[src/rtl/serial_sub_pkg.sv]
// Shared definitions for the bit-serial subtractor: FSM state encoding and default width.
package serial_sub_pkg;

    localparam int SERIAL_SUB_WIDTH = 8;

    typedef enum logic [1:0] {
        IDLE = 2'd0,
        RUN  = 2'd1,
        DONE = 2'd2
    } state_t;

endpackage

[src/rtl/full_subtractor.sv]
// Single-bit full subtractor cell: Diff = in1 - in2 - Bin, Bout is the borrow out.
module full_subtractor (
    output logic Diff,
    output logic Bout,
    input  logic in1,
    input  logic in2,
    input  logic Bin
);

    logic w_axb;

    assign w_axb = in1 ^ in2;
    assign Diff  = w_axb ^ Bin;
    assign Bout  = (~in1 & in2) | (~w_axb & Bin);

endmodule

[src/rtl/serial_subtractor.sv]
// Bit-serial WIDTH-bit subtractor (in1 - in2 - Bin), LSB first, one full_subtractor cell.
// Optional signed-overflow output Ovf is built when SERIAL_SUB_OVF_EN is defined.
module serial_subtractor
    import serial_sub_pkg::*;
#(
    parameter int WIDTH = SERIAL_SUB_WIDTH
) (
    input  logic             clk,
    input  logic             rst,
    input  logic             start,
    input  logic [WIDTH-1:0] in1,
    input  logic [WIDTH-1:0] in2,
    input  logic             Bin,
    output logic [WIDTH-1:0] Diff,
    output logic             Borrow,
    output logic             busy,
    output logic             done
`ifdef SERIAL_SUB_OVF_EN
    ,
    output logic             Ovf
`endif
);

    localparam int             CW   = $clog2(WIDTH);
    localparam logic [CW-1:0]  LAST = CW'(WIDTH - 1);

    // Handshake: start is accepted only in IDLE (and not under rst); busy is high while
    // bits are being computed; done pulses for one cycle when Diff/Borrow are updated.
    state_t           r_state;
    state_t           w_state_next;
    logic [WIDTH-1:0] r_a;
    logic [WIDTH-1:0] r_b;
    logic [WIDTH-1:0] r_res;
    logic [CW-1:0]    r_cnt;
    logic             r_br;
    logic [WIDTH-1:0] r_diff;
    logic             r_borrow;

    logic             w_d;
    logic             w_bout;
    logic             w_accept;
    logic             w_last;

    full_subtractor u_cell (
        .Diff (w_d),
        .Bout (w_bout),
        .in1  (r_a[0]),
        .in2  (r_b[0]),
        .Bin  (r_br)
    );

    assign w_accept = (r_state == IDLE) && start;
    assign w_last   = (r_state == RUN) && (r_cnt == LAST);

    always_comb begin
        w_state_next = r_state;
        case (r_state)
            IDLE:    if (start) w_state_next = RUN;
            RUN:     if (r_cnt == LAST) w_state_next = DONE;
            DONE:    w_state_next = IDLE;
            default: w_state_next = IDLE;
        endcase
    end

    always_ff @(posedge clk) begin
        if (rst) begin
            r_state <= IDLE;
        end else begin
            r_state <= w_state_next;
        end
    end

    always_ff @(posedge clk) begin
        if (rst) begin
            r_a      <= '0;
            r_b      <= '0;
            r_res    <= '0;
            r_cnt    <= '0;
            r_br     <= 1'b0;
            r_diff   <= '0;
            r_borrow <= 1'b0;
        end else begin
            if (w_accept) begin
                r_a   <= in1;
                r_b   <= in2;
                r_res <= '0;
                r_cnt <= '0;
                r_br  <= Bin;
            end else if (r_state == RUN) begin
                // Result fills from the MSB end so it is aligned after WIDTH shifts.
                r_a   <= {1'b0, r_a[WIDTH-1:1]};
                r_b   <= {1'b0, r_b[WIDTH-1:1]};
                r_res <= {w_d, r_res[WIDTH-1:1]};
                r_br  <= w_bout;
                if (!w_last) begin
                    r_cnt <= r_cnt + CW'(1);
                end
            end
            if (w_last) begin
                r_diff   <= {w_d, r_res[WIDTH-1:1]};
                r_borrow <= w_bout;
            end
        end
    end

`ifdef SERIAL_SUB_OVF_EN
    logic r_ovf;

    // Signed overflow: borrow into the MSB differs from borrow out of it.
    always_ff @(posedge clk) begin
        if (rst) begin
            r_ovf <= 1'b0;
        end else if (w_last) begin
            r_ovf <= r_br ^ w_bout;
        end
    end

    assign Ovf = r_ovf;
`endif

    assign Diff   = r_diff;
    assign Borrow = r_borrow;
    assign busy   = (r_state == RUN);
    assign done   = (r_state == DONE);

endmodule
[config.mk]
export PLATFORM = asap7
export DESIGN_NAME = serial_subtractor
export DESIGN_NICKNAME = d
export VERILOG_FILES = /design/src/rtl/serial_sub_pkg.sv /design/src/rtl/full_subtractor.sv /design/src/rtl/serial_subtractor.sv
export SDC_FILE = /design/constraint.sdc
export NUM_CORES = 1
export LEC_CHECK = 0
export BUFFER_PORTS_ARGS = -buffer_cell BUFx2_ASAP7_75t_R
export CAP_MARGIN = 0
export CORE_AREA = 1 1 9.2 7
export CORNER = BC
export DETAILED_ROUTE_END_ITERATION = 6
export DIE_AREA = 0 0 10.2 8
export PLACE_DENSITY = 0.77
export SLEW_MARGIN = 20
export SYNTH_ARGS = -nofsm -noshare
export SYNTH_HDL_FRONTEND = slang
export SYNTH_SLANG_ARGS = --single-unit
[constraint.sdc]
# times in ps, capacitances in fF
create_clock -name clk -period 520 [get_ports clk]
set_clock_uncertainty 20 [all_clocks]
set_input_delay 26 -clock clk [delete_from_list [all_inputs] [get_ports clk]]
set_output_delay 26 -clock clk [all_outputs]
set_load 2 [all_outputs]
==> results.tsv, run 1 <==
metric	value	unit
Distinct cells, synth	23	
total negative setup slack	0	ps
Num Clock Sinks	38	
CTS tree	built	
hold path start	rst	
Total Routing Usage GR	0.06800	
Area growth syn-to-layout	18.05	%
Die Ht	8	um
clock slew at reported path FFs	25	ps
Worst-Skew Late Latency	39	ps
antenna viol nets, final	0	
post-synth top area share	0.4439	
Period minus WS final	314.1	ps
DP Wirelength	279.9	um
Pwr Density	7770	mW/mm2
final worst-path cycle share	0.6041	
setup violators final	0	
PortBufs	30	
Synthesized Nets	214	
routability congestion estimate from global placement	0.5202	
FFs w/ async S/R, synth	0	
depth of the worst hold-timing path	4	
Initial Util	0.5399	
Nets	260	
RSZ-0062 raised after global routing	no	
first-pass GRT wire length	709	um
I/O pins	31	
GR Overflow Total	0	
Via density	6.333	
outcome	completed	
CP endpoint kind	output port	
H-tree depth	2	
n_diodes	0	
Fmax	3.183	GHz
die width	10.20	um
Worst Setup Path Type	reg -> out	
via count	1786	
crit path max fanout	21	
critical path data required time	474	ps
clock buffer depth	2	
worst slew pin tran	134.9	ps
RR Startpoint	r_state[1]$_SDFFE_PP0P_	
number of global-route vias before repair	1694	
Critical Path Start Type	register	
max-cap viol count	0	
First-pass DRT Iterations	2	
Yosys Warn Count	1	
most frequent cells after synthesis	38 x DFFHQNx1, 31 x NAND2x1, 28 x INVx1, 17 x OA211x2, 15 x AO32x1	
post-cts gate resize count	0	
Rows	21	
WL per Instance	1.489	um
Reg2Reg Depth	4	
DR iter-0 viols	79	
maximum VDD drop	2.196	mV
clock root buffer	BUFx2	
cell type with the largest total area after synthesis	DFFHQNx1	
Hold Path Class	in -> reg	
leakage dissipation	17.99	nW
final WL	420	um
Mapped Area	24.96	um2
share of layout cells above drive strength 1	0.4083	
Top FF cell, synth	DFFHQNx1	
# fillers	244	
max-slew violations	0	
slew margin rel.	0.5785	
Tot Pwr	229.0	uW
Hold Path Sink	r_a[7]$_SDFFE_PP0P_	
post-synthesis sequential area ratio	0.4439	
RR Endpoint	r_cnt[0]$_SDFFE_PP0P_	
R2R Setup Slk	231	ps
Synth Area per Inst	0.1293	um2
top-count cell post-synth	DFFHQNx1	
flop and latch count out of synthesis	38	
drt drc	0	
crit path DAT	268	ps
Core Area	46.23	um2
final hold vios	0	
pin count of the biggest net entering global routing	26	
area taken by multi-input logic gates	11.28	um2
full die area	81.60	um2
cell count after synthesis	193	
register area	11.08	um2
Synth area leaders	DFFHQNx1 44%, NAND2x1 11%, OA211x2 7.9%	
cts bufs inserted	5	
==> timing repair <==
action	4_1_cts	5_1_grt
setup buffers	0	0
endpoints found under the hold margin	18	1
hold buffers	21	1
==> worst max path at each step <==
| stage | startpoint | to | slack (ps) |
|---|---|---|---|
| floorplan | r_cnt[0]$_SDFFE_PP0P_ | Borrow$_SDFFE_PP0P_ | 339 |
| finish | r_state[1]$_SDFFE_PP0P_ | busy | 206 |
| CTS | r_state[1]$_SDFFE_PP0P_ | busy | 208 |
| global route | r_state[1]$_SDFFE_PP0P_ | busy | 194 |
| global placement | r_state[1]$_SDFFE_PP0P_ | r_cnt[0]$_SDFFE_PP0P_ | 239 |
| detailed placement | r_state[1]$_SDFFE_PP0P_ | r_cnt[0]$_SDFFE_PP0P_ | 237 |
==> worst max-delay path: stages (launching register included) <==
cell,delay [ps]
DFFHQNx1,68
NAND2x2,50
INVx1,70
BUFx2,35
==> stage by stage <==
stage | setup WS [ps] | area [um2] | utilization | std cells | hold slack [ps]
global route | 194.2 | 29.47 | 0.6373 | 282 | 0.09546
detailed placement | 237.5 | 27.08 | 0.5856 | 252 | 20.19
finish | 205.9 | 29.47 | 0.6373 | 282 | 0.4747
CTS | 207.9 | 29.39 | 0.6358 | 281 | 0.1096
global placement | 239.4 | 27.08 | 0.5856 | 252 | 19.73
floorplan | 338.7 | 24.96 | - | 193 | 11.09
==> cells in the final DEF (no fill, tap or decap), drive strengths merged <==
cell type and n:
AO21 9, NAND2 32, OR4 1, AOI211 1, BUF 60, AO32 15
AND3 2, OAI21 1, OA211 17, OR3 6, AOI21 3, DFFHQN 38
AND2 14, OA21 5, FA 1, INV 29, NOR2 6
==> sequential cells by signal, summed over array words and instances (netlist names) <==
signal   cells
Borrow       1
Diff         8
r_a          8
r_b          8
r_br         1
r_cnt        3
r_res        7
r_state      2
==> logic make-up (layout without fill, tap and decap cells) <==
| logic type | count (synthesis) | after routing | share of synthesized area |
|---|---|---|---|
| and+or+nand+nor | 61 | 61 | 0.2167 |
| AOI/OAI and AO/OA | 51 | 51 | 0.2272 |
| buffers and inverters | 42 | 89 | 0.1040 |
| DFF | 38 | 38 | 0.4439 |
| adders and majority gates | 1 | 1 | 0.008178 |
==> routing by layer <==
layer / GRT usage / vias to the layer above / wire length [um]
M1: - / 735 / -
M2: 0.1538 / 923 / 168
M3: 0.1232 / 103 / 194
M4: 0.03154 / 25 / 39
M5: 0.02856 / 0 / 17
M6: 0 / 0 / 0
M7: 0 / - / 0
==> final cells by class <==
type,instances,area share
multi-input combinational,113,0.3830
sequential,38,0.3761
timing repair buffer,52,0.1286
inverter,29,0.04404
tap,42,0.04156
clock buffer,8,0.02672
==> where the power goes <==
part           internal (mW)  switching (mW)  total [mW]
logic                 0.0195          0.0182      0.0377
clock network         0.0329          0.0360      0.0689
registers              0.118         0.00458       0.122
(Power assumes the default switching activity.)
==> inputs of run 2 (changes only) <==
- CORE_AREA: 1 1 9.2 7 -> 1 1 9.5 7.2
- DIE_AREA: 0 0 10.2 8 -> 0 0 10.5 8.2
- PLACE_DENSITY: 0.77 -> 0.76
- clock period: 520 -> 260 ps (I/O delays scaled with it)
==> results.tsv, run 2 (same netlist as run 1, synthesis figures left out) <==
metric	value	unit
outcome	completed	
pre-CTS setup slack	49.57	ps
Layout Utilization	0.6428	
crit path DAT	181	ps
via count	1914	
die width	10.50	um
routed wl M4	49	um
critical path data required time	227	ps
Comb power frac	0.188	
sequential power share	0.520	
slew margin rel.	0.6392	
routability congestion estimate from global placement	0.4745	
First-pass DRT Iterations	2	
setup violators final	0	
CTS tree	built	
fin cells	319	
DR iter-0 viols	45	
# fillers	261	
WHS	1.126	ps
placed insts	260	
Num Clock Sinks	38	
hold_buf cts	47	
first-pass GRT wire length	764	um
Worst-Skew Late Latency	38	ps
Rows	22	
Nets	295	
share of layout cells above drive strength 1	0.4836	
max-cap viol count	0	
maximum VDD drop	5.326	mV
drt drc	0	
worst slew pin tran	115.5	ps
Fmax	4.671	GHz
final WL	457	um
Hold Path Class	in -> reg	
DP Wirelength	283.9	um
Total Routing Usage GR	0.06899	
antenna viol nets, final	0	
GR Overflow Total	0	
CP endpoint kind	output port	
Core Area	50.04	um2
Finished Cell Area	32.16	um2
H-tree depth	2	
Initial Util	0.4988	
n_diodes	0	
Power Internal	349.7	uW
post-CTS setup buffers	0	
WL per Instance	1.433	um
clock root buffer	BUFx2	
WL M3	214	um
most frequent cells in the layout	87 x BUFx2, 38 x DFFHQNx1, 31 x NAND2x1	
Tot Pwr	470.4	uW
Area growth syn-to-layout	28.86	%
Sw Share	0.2566	
clock buffer depth	2	
Psw	120.7	uW
post-cts gate resize count	0	
RSZ-0062 raised after global routing	no	
final worst-path cycle share	0.8235	
crit path max fanout	12	
cts bufs inserted	5	
placed cell area	27.66	um2
most common cell after layout, fill and taps aside	BUFx2	
Via density	6.000	
pin count of the biggest net entering global routing	26	
number of global-route vias before repair	1800	
final worst slack	45.90	ps
full die area	86.10	um2
Clk pwr share	0.292	
leakage dissipation	19.94	nW
I/O pins	31	
max-slew violations	0	
Die Ht	8.200	um
Pwr Density	14620	mW/mm2
Worst Setup Path Type	reg -> out	
Period minus WS final	214.1	ps
total negative setup slack	0	ps
clock slew at reported path FFs	25	ps
PortBufs	30	
M2 WL	174	um
Critical Path Start Type	register	
final hold vios	0	
-- run 2: cell count changes in the layout (fill, tap and decap cells not counted) --
cell   change
BUFx2     +29
BUFx3      +6
-- run 2: critical path: stages (launching register included) --
cell,delay (ps)
DFFHQNx1,56
INVx3,18
NAND2x2,13
INVx1,9
BUFx3,23
BUFx2,20
-- run 2: path summary, 6_finish.rpt --
path                           startpoint                     to  slack [ps]  cells past startpoint
setup / recovery  r_state[0]$_SDFFE_PP0P_                   busy          46                      5
hold / removal                      start    r_b[0]$_SDFFE_PP0P_           1                      4
setup reg to reg  r_state[0]$_SDFFE_PP0P_    r_a[6]$_SDFFE_PP0P_          48                      8
hold reg to reg     r_cnt[2]$_SDFFE_PP0P_  r_cnt[2]$_SDFFE_PP0P_          22                      1
-- run 2: power by group through the flow --
stage / logic (mW) / clock network [mW] / registers [mW]
global route: 0.0927 / 0.143 / 0.245
global placement: 0.0694 / 0 / 0.253
CTS: 0.0861 / 0.138 / 0.245
detailed placement: 0.0696 / 0 / 0.253
finish: 0.0882 / 0.138 / 0.245
floorplan: 0.0587 / 0 / 0.253
-- run 2: final cells by class --
class                   instances  area, um2  share of cell area
repair buffers                 87      6.430              0.1999
inverters                      29      1.298             0.04034
flip-flops and latches         38      11.08              0.3445
well taps                      44      1.283             0.03989
multi-input cells             113      11.28              0.3509
clock buffers                   8     0.7873             0.02448
-- run 2: routing by layer --
layer,GRT usage,vias up,part of all wire
M7,0,-,0
M6,0,0,0
M5,0.02740,0,0.039
M4,0.03178,25,0.11
M3,0.1304,99,0.47
M2,0.1492,985,0.38
M1,-,805,-
==> inputs of run 3 (changes only) <==
- CORE_AREA: 1 1 9.5 7.2 -> 1 1 9.2 7
- DIE_AREA: 0 0 10.5 8.2 -> 0 0 10.2 8
- PLACE_DENSITY: 0.76 -> 0.77
- clock period: 260 -> 220 ps (I/O delays scaled with it)
==> results.tsv, run 3 (same netlist as run 1, synthesis figures left out) <==
metric	value	unit
cts bufs inserted	5	
pin count of the biggest net entering global routing	22	
top sig layer	M5	
placed insts	260	
pre-CTS setup slack	20.98	ps
Total Routing Usage GR	0.07738	
Fmax	4.747	GHz
Finished Cell Area	32.86	um2
Nets	307	
number of global-route vias before repair	1921	
crit path max fanout	14	
Hold Path Class	in -> reg	
H-tree depth	2	
RSZ-0062 raised after global routing	no	
outcome	completed	
crit path DAT	180	ps
setup violators final	0	
DR iter-0 viols	43	
clock root buffer	BUFx2	
Num Clock Sinks	38	
n_diodes	0	
CTS tree	built	
clock buffer depth	2	
I/O pins	31	
first-pass GRT wire length	811	um
final worst-path cycle share	0.9575	
DP Wirelength	279	um
via count	1985	
antenna viol nets, final	0	
M2 WL	187	um
Worst path slowest cell	DFFHQNx2	
final worst slack	9.340	ps
die width	10.20	um
Critical Path Start Type	register	
max-slew violations	0	
crit-path cells	INVx3 -> NAND2x2 -> INVx1 -> BUFx3 -> BUFx2	
Initial Util	0.5399	
Die Ht	8	um
maximum VDD drop	5.336	mV
routability congestion estimate from global placement	0.5004	
Area growth syn-to-layout	31.66	%
Pwr Density	16410	mW/mm2
Period minus WS final	210.7	ps
drt drc	0	
final WL	483	um
Worst-Skew Late Latency	40	ps
CP max stage delay	54	ps
clock slew at reported path FFs	29	ps
Via density	6.033	
Worst Setup Path Type	reg -> out	
worst slew pin tran	99.00	ps
WL M3	229	um
Core Area	46.23	um2
share of layout cells above drive strength 1	0.5087	
total negative setup slack	0	ps
WL per Instance	1.468	um
placed cell area	27.77	um2
GR Overflow Total	0	
max-cap viol count	0	
# fillers	224	
most frequent cells in the layout	96 x BUFx2, 37 x DFFHQNx1, 31 x NAND2x1	
routed wl M4	45	um
PortBufs	30	
leakage dissipation	20.49	nW
critical path data required time	189	ps
fin cells	329	
most common cell after layout, fill and taps aside	BUFx2	
slew margin rel.	0.6906	
final hold vios	0	
Layout Utilization	0.7108	
First-pass DRT Iterations	4	
Rows	21	
CP endpoint kind	output port	
post-CTS setup buffers	0	
full die area	81.60	um2
## run 3: cell count changes in the layout (fill, tap and decap cells not counted)
cell,delta
BUFx2,+9
DFFHQNx2,+1
BUFx12,-1
BUFx3,+2
INVx3,+2
DFFHQNx1,-1
## run 3: worst max-delay path, delay by kind of cell, from the launching register on
family	cells	cell delay, ps
DFF	1	54
and+or+nand+nor	1	13
buffers and inverters	4	70
## run 3: final cells by class
class                           instances  area [um2]  area share
Clock buffer                            6      0.4811     0.01464
Clock inverter                          2      0.1458    0.004437
Inverter                               29       1.298     0.03949
Sequential cell                        38       11.10      0.3376
Multi-Input combinational cell        113       11.28      0.3434
Tap cell                               42       1.225     0.03727
Timing Repair Buffer                   99       7.334      0.2232
## run 3: stage by stage
stage	total power, mW	hold slack (ps)
2_1_floorplan	0.3681	-3.912
3_3_place_gp	0.3813	5.929
3_5_place_dp	0.3819	5.626
4_1_cts	0.5351	0.7572
5_1_grt	0.5526	4.244
6_report	0.5391	5.088
## run 3: layer usage
metal	vias to the layer above	GRT usage
M1	829	-
M2	1030	0.1722
M3	102	0.1479
M4	24	0.04018
M5	0	0.02142
M6	0	0
M7	-	0
## run 3: power by group
part           internal [mW]  switching [mW]  leakage (nW)
Sequential             0.279          0.0109          6.24
Combinational         0.0603          0.0489          13.9
Clock                 0.0468          0.0935         0.402
Total                  0.386           0.153          20.5
## run 3: path summary, 6_finish.rpt
| check | slack, ps | to | startpoint | depth (start not counted) |
|---|---|---|---|---|
| max | 9 | busy | r_state[0]$_SDFFE_PP0P_ | 5 |
| min | 5 | r_a[6]$_SDFFE_PP0P_ | start | 5 |
| max reg2reg | 12 | r_a[6]$_SDFFE_PP0P_ | r_state[0]$_SDFFE_PP0P_ | 8 |
| min reg2reg | 23 | r_cnt[2]$_SDFFE_PP0P_ | r_cnt[2]$_SDFFE_PP0P_ | 1 |
## run 3: timing repair
item	4_1_cts	5_1_grt
endpoints found under the setup margin	0	1
hold endpoints to repair	18	1
hold buffers	60	1
resized for setup	0	1
